<file path="src/rtl/add8_seq_ctrl.sv">
// add8_seq_ctrl: runs a wide add one byte slice at a time through a shared 8-bit adder.
// Define ADD_SUB_EN to make op=1 compute A-B; without it op is ignored.
module add8_seq_ctrl #(
  parameter int SLICES = 4,
  parameter int IDXW = (SLICES > 1) ? $clog2(SLICES) : 1
) (
  input  logic                clk,
  input  logic                rst,
  input  logic                in_valid,
  output logic                in_ready,
  input  logic [8*SLICES-1:0] op_a,
  input  logic [8*SLICES-1:0] op_b,
  input  logic                cin,
  input  logic                op,
  output logic                out_valid,
  input  logic                out_ready,
  output logic [8*SLICES-1:0] result,
  output logic                cout,
  output logic                zero,
  output logic                ovf,
  output logic [7:0]          add_a,
  output logic [7:0]          add_b,
  output logic                add_cin,
  input  logic [7:0]          add_sum,
  input  logic                add_cout
);
  localparam int W = 8 * SLICES;
  typedef enum logic [1:0] {IDLE, RUN, DONE} state_t;
  state_t state;
  logic [W-1:0] a_r, b_r, b_eff, res_nxt;
  logic [IDXW-1:0] idx;
  logic carry, c_eff, last, run;
`ifdef ADD_SUB_EN
  // Subtraction is A + ~B + 1, so the incoming carry is forced high.
  assign b_eff = op ? ~op_b : op_b;
  assign c_eff = op | cin;
`else
  logic unused_op;
  assign unused_op = op;
  assign b_eff = op_b;
  assign c_eff = cin;
`endif
  assign run = state == RUN;
  assign last = idx == IDXW'(SLICES - 1);
  assign in_ready = state == IDLE;
  assign out_valid = state == DONE;
  assign add_a = run ? a_r[8*idx +: 8] : 8'd0;
  assign add_b = run ? b_r[8*idx +: 8] : 8'd0;
  assign add_cin = run ? carry : 1'b0;
  always_comb begin
    res_nxt = result;
    res_nxt[8*idx +: 8] = add_sum;
  end
  always_ff @(posedge clk) begin
    if (rst) begin
      state <= IDLE;
      idx <= '0;
      carry <= 1'b0;
      result <= '0;
      cout <= 1'b0;
      zero <= 1'b0;
      ovf <= 1'b0;
      a_r <= '0;
      b_r <= '0;
    end else begin
      case (state)
        IDLE: if (in_valid) begin
          a_r <= op_a;
          b_r <= b_eff;
          carry <= c_eff;
          result <= '0;
          idx <= '0;
          state <= RUN;
        end
        RUN: begin
          result <= res_nxt;
          carry <= add_cout;
          idx <= last ? '0 : idx + 1'b1;
          if (last) begin
            cout <= add_cout;
            zero <= res_nxt == '0;
            ovf <= (a_r[W-1] == b_r[W-1]) && (add_sum[7] != a_r[W-1]);
            state <= DONE;
          end
        end
        DONE: if (out_ready) state <= IDLE;
        default: state <= IDLE;
      endcase
    end
  end
endmodule

</file>
<file path="config.mk">
export PLATFORM = asap7
export DESIGN_NAME = add8_seq_ctrl
export DESIGN_NICKNAME = d
export VERILOG_FILES = /design/src/rtl/add8_seq_ctrl.sv
export SDC_FILE = /design/constraint.sdc
export NUM_CORES = 1
export LEC_CHECK = 0
export ABC_CLOCK_PERIOD_IN_PS = 370
export BUFFER_PORTS_ARGS = -buffer_cell BUFx2_ASAP7_75t_R
export CORE_MARGIN = 1
export CORE_UTILIZATION = 42
export CORNER = WC
export CTS_CLUSTER_SIZE = 16
export DETAILED_ROUTE_END_ITERATION = 16
export PLACE_DENSITY = 0.68
export SLEW_MARGIN = 20
export SYNTH_ARGS = -nofsm -noshare
export SYNTH_HDL_FRONTEND = slang
export SYNTH_SLANG_ARGS = --single-unit
</file>
<file path="constraint.sdc">
# times in ps, capacitances in fF
create_clock -name clk -period 370 [get_ports clk]
set_clock_uncertainty 5 [all_clocks]
set_input_delay 18.5 -clock clk [delete_from_list [all_inputs] [get_ports clk]]
set_output_delay 18.5 -clock clk [all_outputs]
set_load 1 [all_outputs]
</file>
# [Yosys cells after proc, flatten, opt, wreduce, memory -nomap -nowiden]
# Index checks and enable logic that the tools add are counted.
# W data, S select, Z words.
[classes] n_mux=15 n_addsub=2 n_reduce_logical=8 n_shift=4 eq_ne=8
[ops] op="$pmux W32 S2" n=1
[ops] op="$shiftx A32 B6 Y8" n=2
[ops] op="$neg A5 Y34" n=1
[ops] op="$shift A8 B34 Y32 const A" n=1
[ops] op="$shiftx A8 B34 Y32" n=1
[ops] op="$bwmux W32" n=1
[ops] op="$logic_not A32 Y1" n=1
[ops] op="$mux W32" n=1
[ops] op="$mux W8" n=2
[ops] op="$mux W2" n=5
[ops] op="$pmux W2 S3" n=1
[ops] op="$reduce_and A2 Y1" n=3
[ops] op="$eq A2 B2 Y1 const B" n=2
[ops] op="$ne A2 B2 Y1 const B" n=2
[ops] op="$pmux W2 S2" n=1
[ops] op="$reduce_and A3 Y1" n=1
[ops] op="$add A2 B1 Y2 const B" n=1
[ops] op="$eq A2 B1 Y1 const B" n=1
[ops] op="$logic_not A2 Y1" n=1
[ops] op="$mux W1" n=2
[ops] op="$ne A2 B1 Y1 const B" n=1
[ops] op="$pmux W1 S2" n=1
[ops] op="$reduce_bool A2 Y1" n=1
[ops] op="$eq A1 B1 Y1" n=1
[ops] op="2 further kinds" n=2
[word_totals] in_bits=79 elab_cells=46 output_inout_bits=54 regBits=104

# [Longest topological paths before layout]
# Gate-level depths: netlist (run 1).
[logic_depth] depth_word=4 mapped_depth=7 mapped_depth_nobuf=5

# [Worst setup path before layout (run 1)]
# OpenSTA, ideal clock, no wires.
[synth_path] path_kind="flip-flop to flip-flop" from="register idx[1]" to="register zero" path_stages_with_launch=7 required_ps=336.6 setup_slack_ps=-17.4 period_less_slack_ps=387.4 t_arrival_ps=354.0 setup_ps=28.4 path_cell_list="DFFHQNx1 -> BUFx6f -> NAND2x1 -> AND4x1 -> OA222x2 -> AND5x1 -> AO22x2"
[synth_between] elab_chain_cells=4
[synth_rtl] item="from (decl)" line="31" source="logic [IDXW-1:0] idx;"
[synth_rtl] item="from (signal assigned)" line="78" source="idx <= last ? '0 : idx + 1'b1;"
[synth_rtl] item="$neg A5 Y34" line="52" source="res_nxt[8*idx +: 8] = add_sum;"
[synth_rtl] item="$shiftx A8 B34 Y32 / $shift A8 B34 Y32 (equally long branches)" line="52"
[synth_rtl] item="$bwmux W32" line="52"
[synth_rtl] item="$logic_not A32 Y1" line="81" source="zero <= res_nxt == '0;"
[synth_rtl] item="to (signal assigned)" line="61" source="zero <= 1'b0;"
[synth_rtl] item="to (signal assigned)" line="81"
[synth_rtl] item="to (decl)" line="19" source="output logic zero,"
# Several ways; a longest one is shown, not always the timed one.
# A chain may end at the register's enable or synchronous reset.

# [Worst setup path after layout (run 1)]
[layout_path] from="register idx[0]" to="output add_b[1]"
[layout_between] elab_chain_cells=2
[layout_rtl] item="$shiftx A32 B6 Y8" line="48" source="assign add_b = run ? b_r[8*idx +: 8] : 8'd0;"
[layout_rtl] item="$mux W8" line="48"
[layout_rtl] item="to (decl)" line="22" source="output logic [7:0] add_b,"
# Every way passes these cells.

==> impl_metrics.py, run 1 <==
metrics = {
    "setup_path": {
        "crit_path_start_kind": "register",
        "path_buf_inv": 3,
        "crit_required_ps": 347,
        "cp_num_cells": 5,
        "reg2reg_from": "idx[0]$_SDFFE_PP0P_",
        "critPathTopFamily": "flip-flops",
        "critPathCaptureType": "output pin",
        "rrSetupSlack_ps": -65,
        "endpoint": "add_b[1]",
        "r2r_cells": 8,
        "crit_slowest_cell": "DFFHQNx3",
        "r2r_end": "zero$_SDFFE_PP0P_",
        "critPathLaunch": "idx[0]$_SDFFE_PP0P_",
        "critPathArrivalTime_ps": 430,
        "worstPathMaxFanout": 33,
        "path_class": "register to output pin",
        "path_cells": "BUFx3, BUFx12f, OA211x2, OA21x2, BUFx2",
        "crit_path_max_incr_delay_ps": 117,
    },
    "synth": {
        "syn_area_per_cell_um2": 0.120,
        "syn-cell-area_um2": 81.1,
        "seq_area_frac_synth": 0.374,
        "yosysWarnings": 1,
        "yosysUniqueCellTypes": 29,
        "netlist_instances": 677,
        "syn_nets": 756,
        "ys_ff_latch": 104,
    },
    "power_and_ir_drop": {
        "ir_worst_vdd_mv": 2.15,
        "power_leakage_nw": 1420,
        "p_per_area_mw_per_mm2": 6020,
    },
    "route": {
        "avgRoutedWirePerCell_um": 1.91,
        "m3WireLength_um": 954,
        "wl_m2_um": 708,
        "wl_um": 1940,
        "drc": 0,
        "drt_iter0_drc": 160,
        "dr.pass1.iters": 4,
        "wl_m4_um": 204,
        "viasPerCell": 6.64,
        "via_count": 6748,
        "ant_nets": 0,
    },
    "place": {
        "io_buffers": 131,
        "place_hpwl_um": 1320,
        "gp_congestion": 0.544,
        "dpl_cell_area_um2": 88.5,
        "dpl_worst_slack_ps": -24.6,
    },
    "final_layout": {
        "syn_to_final_growth_pct": 29.4,
        "drive_above_1_share": 0.601,
        "stdcell_area_um2": 105,
        "seqCellArea_um2": 30.4,
        "multi_input_area_um2": 38.7,
        "diodes": 0,
        "fin_nets": 989,
        "n_fill_cell": 972,
    },
    "job": {
        "maxCapViolations": 0,
    },
    "clocking": {
        "clock_latency_ps": 98,
        "cts-root-buf": "BUFx4",
        "clock_path_buffers": 2,
        "cts_tree": "built",
        "htree_levels": 3,
        "cts.clk_slew.worst_paths_ps": 44,
        "clock-sinks": 104,
        "cts_buffers": 9,
    },
    "floorplanning": {
        "dieArea_um2": 253,
        "start_util": 0.426,
        "core_area_um2": 190,
        "core.rowCount": 51,
        "ios": 133,
        "fp.dieW_um": 15.9,
        "die_h_um": 15.9,
    },
    "global_routing": {
        "grt_start_max_net_pins": 51,
        "grt_pass1_wl_um": 3040,
        "grtUsageTotal": 0.0945,
        "grt_pass1_vias": 6459,
        "grt-ovfl-total": 0,
    },
    "outcome": {
        "violations": "setup timing",
        "status": "finished, violations left",
    },
    "timing": {
        "fin_tns_setup_ps": -2583,
        "drv_slew": 0,
        "relSlewSlack": 0.407,
        "timing.fmax_mhz": 2200,
        "rsz0062_at_grt": "yes",
        "tightest_slew_ps": 190,
        "hold_viol_final": 0,
        "setup_viol": 52,
        "finalCritPeriodShare": 1.23,
        "period_needed_ps": 454,
        "setup_slack_ps": -83.9,
    },
    "worst_hold_path": {
        "hp-class": "input pin to register",
    },
}
[worst min path at each step]
stage | slack, ps | from | cells after the start | endpoint
floorplan | 31 | out_ready | 2 | state[1]$_SDFFE_PP0P_
global placement | 47 | rst | 2 | result[30]$_SDFFE_PP0P_
detailed placement | 48 | rst | 2 | result[30]$_SDFFE_PP0P_
CTS | 0.5 | in_valid | 4 | result[30]$_SDFFE_PP0P_
global route | 0.2 | add_sum[5] | 4 | result[5]$_SDFFE_PP0P_
finish | 4 | add_sum[3] | 5 | result[11]$_SDFFE_PP0P_
[flip-flops by register name, summed over array words and instances, names as in the netlist]
register,cells
a_r,32
b_r,32
result,32
idx,2
state,2
carry,1
cout,1
ovf,1
zero,1
[through the flow]
stage / power, W / util / cells / hold WS (ps)
4_1_cts: 0.000628 / 0.546 / 1009 / 0.531
5_1_grt: 0.000649 / 0.551 / 1017 / 0.156
3_5_place_dp: 0.000438 / 0.465 / 833 / 48.1
3_3_place_gp: 0.000436 / 0.465 / 833 / 47.3
2_1_floorplan: 0.000422 / - / 677 / 31.4
6_report: 0.000632 / 0.551 / 1017 / 3.54
[worst register-to-register path, stage delays in order, from the launching register on]
cell and delay (ps):
DFFHQNx3 117, BUFx6f 37, BUFx2 45, BUFx6f 40
OR2x2 36, AND4x1 25, OR3x1 40, OA211x2 53
AO22x2 40
[layout make-up]
| class | instances | area share |
|---|---|---|
| multi-input combinational | 376 | 0.369 |
| sequential | 104 | 0.289 |
| inverter | 81 | 0.0346 |
| clock buffer | 14 | 0.0186 |
| tap | 102 | 0.0283 |
| clock inverter | 2 | 0.00167 |
| timing repair buffer | 338 | 0.259 |
[synthesized netlist by cell type (all sizes together)]
cell type	number	share of area
AND2	31	0.033
AND3	11	0.012
AND4	10	0.013
AND5	4	0.0058
AO21	38	0.041
AO22	1	0.0018
AO33	1	0.0018
AOI21	1	0.0014
AOI211	1	0.0022
BUF	116	0.11
DFFHQN	104	0.37
INV	81	0.044
NAND2	82	0.089
NOR2	26	0.029
OA21	42	0.053
OA211	103	0.15
OA22	2	0.0036
OA222	1	0.0022
OAI21	1	0.0014
OAI22	15	0.027
OR2	1	0.0011
OR3	4	0.0043
OR4	1	0.0013
[timing repair]
action | in CTS | in global routing
gates resized for setup | 44 | 12
setup buffers | 9 | 6
pin swaps | 11 | 14
hold endpoints to repair | 99 | 3
gates cloned | 4 | 0
endpoints found under the setup margin | 32 | 55
hold buffers | 147 | 3
[where the power goes]
group,total [W],switching (W),internal (W)
combinational,0.000170,0.0000722,0.0000964
sequential,0.000292,0.0000105,0.000281
clock,0.000170,0.0000887,0.0000815
total,0.000632,0.000171,0.000459
[routing by layer]
layer  vias up  track usage  part of all wire
M2        3550        0.205              0.36
M5           0       0.0291             0.039
M4          80       0.0299              0.11
M1        2686            -                 -
M7           -            0                 0
M3         432        0.195              0.49
M6           0            0                 0
[kinds of logic (layout without fill, tap and decap cells)]
kind of cell    count (synthesis)  count (layout)  synth area share
simple gates                  170             170             0.188
flops                         104             104             0.374
buf+inv                       197             435             0.155
compound gates                206             206             0.283
[layout by cell type, fill, tap and decap left out, types with 8 or more instances in the layout]
cell type,n
OA211x2,103
BUFx12f,8
DFFHQNx1,102
INVx1,77
BUFx2,300
AND3x1,11
BUFx6f,9
OAI22x1,15
NAND2x1,75
BUFx3,21
OA21x2,42
AO21x1,38
BUFx4,10
AND2x2,29
AND4x1,10
NOR2x1,25
(Power assumes the default switching activity.)
==> inputs of run 2 (changes only) <==
--- a/config.mk
+++ b/config.mk
@@ -13,6 +13,7 @@
 export CTS_CLUSTER_SIZE = 16
 export DETAILED_ROUTE_END_ITERATION = 16
 export PLACE_DENSITY = 0.68
+export SETUP_SLACK_MARGIN = 50.0
 export SLEW_MARGIN = 20
 export SYNTH_ARGS = -nofsm -noshare
 export SYNTH_HDL_FRONTEND = slang
==> run 2 against run 1 <==
Compared with the run above: the flow still finishes with violations (setup timing); via count rose by 2.9%; hold slack improved by 0.72 ps; die area did not move; sequential cell count did not move; sequential power barely moved.
==> impl_metrics.py, run 2 (same netlist as run 1, synthesis figures left out) <==
metrics = {
    "power_and_ir_drop": {
        "p_seq_frac": 0.446,
        "p_clk_frac": 0.253,
        "p_per_area_mw_per_mm2": 5930,
        "p_comb_frac": 0.301,
        "ir_worst_vdd_mv": 2.65,
        "intPower_w": 0.000480,
        "power_switching_w": 0.000178,
        "power_leakage_nw": 1540,
        "switching_share": 0.270,
    },
    "timing": {
        "timing.fmax_mhz": 2230,
        "drv_slew": 0,
        "tightest_slew_ps": 141,
        "rsz0062_at_grt": "yes",
        "setup_slack_ps": -79.2,
        "hold_slack_ps": 4.26,
        "setup_viol": 53,
        "fin_tns_setup_ps": -2316,
        "finalCritPeriodShare": 1.21,
        "hold_viol_final": 0,
        "period_needed_ps": 449,
        "relSlewSlack": 0.560,
    },
    "setup_path": {
        "critPathTopFamily": "flip-flops",
        "path_buf_inv": 3,
        "path_class": "register to output pin",
        "worstPathMaxFanout": 8,
        "critPathCaptureType": "output pin",
        "crit_slowest_cell": "DFFHQNx3",
        "path_cells": "BUFx12f, BUFx6f, NAND2x1, OA211x2, OA21x2, BUFx2",
        "crit_required_ps": 347,
        "critPathArrivalTime_ps": 426,
        "crit_path_start_kind": "register",
        "crit_path_max_incr_delay_ps": 122,
    },
    "clocking": {
        "cts.clk_slew.worst_paths_ps": 43,
        "clock_latency_ps": 98,
        "clock-sinks": 104,
        "clock_path_buffers": 2,
        "cts-root-buf": "BUFx4",
        "cts_buffers": 9,
        "htree_levels": 3,
        "cts_tree": "built",
    },
    "final_layout": {
        "final_cell_mix": "BUFx2, OA211x2, DFFHQNx1",
        "top_regs": "a_r: 32 flops, b_r: 32 flops, result: 32 flops",
        "drive_above_1_share": 0.633,
        "layout.cells.most_common": "BUFx2",
        "fin_nets": 1007,
        "diodes": 0,
        "stdcell_area_um2": 111,
        "syn_to_final_growth_pct": 37.1,
    },
    "route": {
        "wl_m4_um": 220,
        "wl_m2_um": 771,
        "avgRoutedWirePerCell_um": 2.06,
        "ant_nets": 0,
        "viasPerCell": 6.71,
        "drt_iter0_drc": 172,
        "wl_um": 2130,
        "m3WireLength_um": 1070,
        "via_count": 6945,
        "drc": 0,
        "dr.pass1.iters": 4,
    },
    "place": {
        "place_hpwl_um": 1380,
        "gp_congestion": 0.576,
        "io_buffers": 131,
        "dpl_worst_slack_ps": -24.3,
        "dpl_cell_area_um2": 88.5,
    },
    "floorplanning": {
        "core_area_um2": 190,
        "start_util": 0.426,
        "die_h_um": 15.9,
        "ios": 133,
        "dieArea_um2": 253,
        "fp.dieW_um": 15.9,
        "core.rowCount": 51,
    },
    "global_routing": {
        "grt_pass1_vias": 6708,
        "grt-ovfl-total": 0,
        "grt_start_max_net_pins": 68,
        "grt_pass1_wl_um": 3270,
        "grtUsageTotal": 0.102,
    },
    "job": {
        "maxCapViolations": 0,
    },
    "worst_hold_path": {
        "hp-class": "input pin to register",
    },
    "outcome": {
        "violations": "setup timing",
        "status": "finished, violations left",
    },
}
## run 2: cell count changes in the layout (fill, tap and decap cells not counted), sizes merged
cell / before / now
BUF: 352 / 372
INV: 83 / 81
## run 2: path summary, 6_finish.rpt
check                           start                   to  slack [ps]  cells past startpoint
setup / recovery  idx[0]$_SDFFE_PP0P_             add_b[6]         -79                      6
hold / removal                    rst  idx[0]$_SDFFE_PP0P_           4                      4
setup reg to reg  idx[0]$_SDFFE_PP0P_    zero$_SDFFE_PP0P_         -65                      7
hold reg to reg      ovf$_SDFFE_PP0P_     ovf$_SDFFE_PP0P_          97                      2
## run 2: final cells by class
| cell class | instances | area, um2 |
|---|---|---|
| fill | 967 | 79.1 |
| multi-input combinational | 376 | 40.1 |
| timing repair buffer | 356 | 32.1 |
| sequential | 104 | 30.4 |
| inverter | 81 | 3.65 |
| tap | 102 | 2.97 |
| clock buffer | 16 | 2.10 |
## run 2: routing by layer
metal	share of wire	vias to the layer above	track usage
M1	-	2722	-
M2	0.36	3698	0.219
M3	0.50	448	0.219
M4	0.10	77	0.0317
M5	0.031	0	0.0240
M6	0	0	0
M7	0	-	0
## run 2: power by group through the flow
stage | combinational (W) | sequential [W] | clock (W)
after floorplan | 0.000128 | 0.000301 | 0
after global placement | 0.000135 | 0.000303 | 0
after detailed placement | 0.000136 | 0.000303 | 0
after CTS | 0.000191 | 0.000293 | 0.000168
after global routing | 0.000206 | 0.000295 | 0.000174
final | 0.000198 | 0.000294 | 0.000167
## run 2: stage by stage
step,std cells,utilization,total power (W)
floorplan,677,-,0.000429
global placement,833,0.465,0.000438
detailed placement,833,0.465,0.000439
CTS,1029,0.577,0.000652
global route,1035,0.584,0.000675
finish,1035,0.584,0.000659
## run 2: timing repair
action                     4_1_cts  5_1_grt
setup buffers                   19        2
resized for setup              118       18
cloned                          15        3
hold buffers                   146        1
hold endpoints to repair        93        1
pin swaps                        2        1
setup endpoints to repair      122      121
## run 2: worst reg2reg max path, delay by kind of cell (launching register included)
kind,cells,stage delay (ps)
DFF,1,122
AOI/OAI and AO/OA,2,83
buffers and inverters,2,81
and+or+nand+nor,3,129
==> inputs of run 3 (changes only) <==
==> constraint.sdc (replaced) <==
# times in ps, capacitances in fF
create_clock -name clk -period 370 [get_ports clk]
set_clock_uncertainty 5 [all_clocks]
set_input_delay 37 -clock clk [delete_from_list [all_inputs] [get_ports clk]]
set_output_delay 37 -clock clk [all_outputs]
set_load 1 [all_outputs]
==> run 3 against run 2 <==
Compared with the run above: the flow still finishes with violations (setup timing); worst setup slack worse by 16 ps; first-iteration DRC count fell by 24%; sequential share of layout area is 0.15 points higher; final area down 0.56%; die area is the same; power down 2.2%; maximum frequency shrank 3.5%; register-to-register slack worse by 5 ps; critical path type unchanged.
==> impl_metrics.py, run 3 (same netlist as run 1, synthesis figures left out) <==
metrics = {
    "outcome": {
        "status": "finished, violations left",
        "violations": "setup timing",
    },
    "clocking": {
        "cts_buffers": 9,
        "cts-root-buf": "BUFx4",
        "clock_latency_ps": 98,
        "clock_path_buffers": 2,
        "htree_levels": 3,
        "cts.clk_slew.worst_paths_ps": 44,
        "cts_tree": "built",
        "clock-sinks": 104,
    },
    "floorplanning": {
        "core_area_um2": 190,
        "dieArea_um2": 253,
        "fp.dieW_um": 15.9,
        "core.rowCount": 51,
        "ios": 133,
        "start_util": 0.426,
        "die_h_um": 15.9,
    },
    "setup_path": {
        "critPathCaptureType": "output pin",
        "worstPathMaxFanout": 14,
        "critPathArrivalTime_ps": 424,
        "r2r_cells": 7,
        "crit_required_ps": 328,
        "crit_path_start_kind": "register",
        "path_class": "register to output pin",
    },
    "global_routing": {
        "grt-ovfl-total": 0,
        "grtUsageTotal": 0.101,
        "m4_usage": 0.0268,
        "grt-busiest-layer": "M2",
        "grt_pass1_vias": 6451,
        "grt_pass1_wl_um": 3210,
        "grt_start_max_net_pins": 68,
        "grt_use_m2": 0.219,
        "use_m3": 0.214,
    },
    "place": {
        "place_hpwl_um": 1320,
        "io_buffers": 131,
        "placedCellCount": 836,
        "dpl_worst_slack_ps": -24.1,
        "gp_congestion": 0.578,
    },
    "final_layout": {
        "multi_input_area_um2": 39.0,
        "final_cell_mix": "BUFx2, OA211x2, DFFHQNx1",
        "top_regs": "a_r: 32 flops, b_r: 32 flops, result: 32 flops",
        "seqCellArea_um2": 30.4,
        "syn_to_final_growth_pct": 36.3,
        "n_fill_cell": 872,
        "utilization": 0.581,
        "layout.cells.most_common": "BUFx2",
        "diodes": 0,
        "final_cells": 1027,
        "fin_nets": 999,
        "drive_above_1_share": 0.613,
    },
    "worst_hold_path": {
        "hold_depth": 3,
        "hp-class": "input pin to register",
    },
    "route": {
        "drt_iter0_drc": 130,
        "dr.pass1.iters": 3,
        "avgRoutedWirePerCell_um": 2.09,
        "via_count": 6992,
        "drc": 0,
        "wl_um": 2150,
        "viasPerCell": 6.81,
        "ant_nets": 0,
    },
    "power_and_ir_drop": {
        "ir_worst_vdd_mv": 2.59,
        "p_per_area_mw_per_mm2": 5830,
        "power_leakage_nw": 1570,
        "total_power_w": 0.000645,
    },
    "timing": {
        "rsz0062_at_grt": "yes",
        "setup_slack_ps": -95.6,
        "finalCritPeriodShare": 1.26,
        "hold_viol_final": 0,
        "relSlewSlack": 0.452,
        "period_needed_ps": 466,
        "drv_slew": 0,
        "setup_viol": 121,
        "fin_tns_setup_ps": -4353,
        "timing.fmax_mhz": 2150,
        "tightest_slew_ps": 176,
    },
    "job": {
        "maxCapViolations": 0,
    },
}
-- run 3: area by class of cell --
class | count | area share
timing repair buffer | 348 | 0.295
tap | 102 | 0.0269
multi-input combinational | 376 | 0.353
sequential | 104 | 0.275
clock inverter | 2 | 0.00185
inverter | 81 | 0.0331
clock buffer | 14 | 0.0156
-- run 3: per-stage QoR --
stage | instance area, um2 | hold slack (ps)
final | 111 | 7.99
after global routing | 111 | -0.0430
after detailed placement | 88.9 | 79.9
after floorplan | 82.9 | 49.9
after CTS | 106 | 0.0621
after global placement | 88.9 | 78.3
-- run 3: final timing paths --
kind         slack, ps                  end                start
max reg2reg        -70    zero$_SDFFE_PP0P_  idx[0]$_SDFFE_PP0P_
min                  8  b_r[4]$_SDFFE_PP0P_              op_b[4]
max                -96             add_a[0]  idx[0]$_SDFFE_PP0P_
min reg2reg         95    zero$_SDFFE_PP0P_    zero$_SDFFE_PP0P_
-- run 3: worst max-delay path, stage by stage, from the launching register on --
cell	delay [ps]
DFFHQNx3	123
BUFx12f	43
BUFx12f	33
NAND2x1	17
OA211x2	42
OA21x2	34
BUFx3	28
-- run 3: layer usage --
metal	vias to the layer above	wire, um	share of wire
M1	2706	-	-
M2	3759	746	0.35
M3	445	1110	0.52
M4	82	212	0.099
M5	0	80	0.037
M6	0	0	0
M7	-	0	0
-- run 3: timing repair --
item	4_1_cts	5_1_grt
endpoints found under the setup margin	122	129
pin swaps	5	6
hold endpoints to repair	74	40
setup buffers	18	7
cloned	19	0
hold buffers	91	40
resized for setup	131	34
-- run 3: report_power, final --
part           internal (W)  total [W]  switching [W]
Clock             0.0000698   0.000159      0.0000889
Combinational      0.000113   0.000194      0.0000793
Sequential         0.000281   0.000292      0.0000108
Total              0.000464   0.000645       0.000179
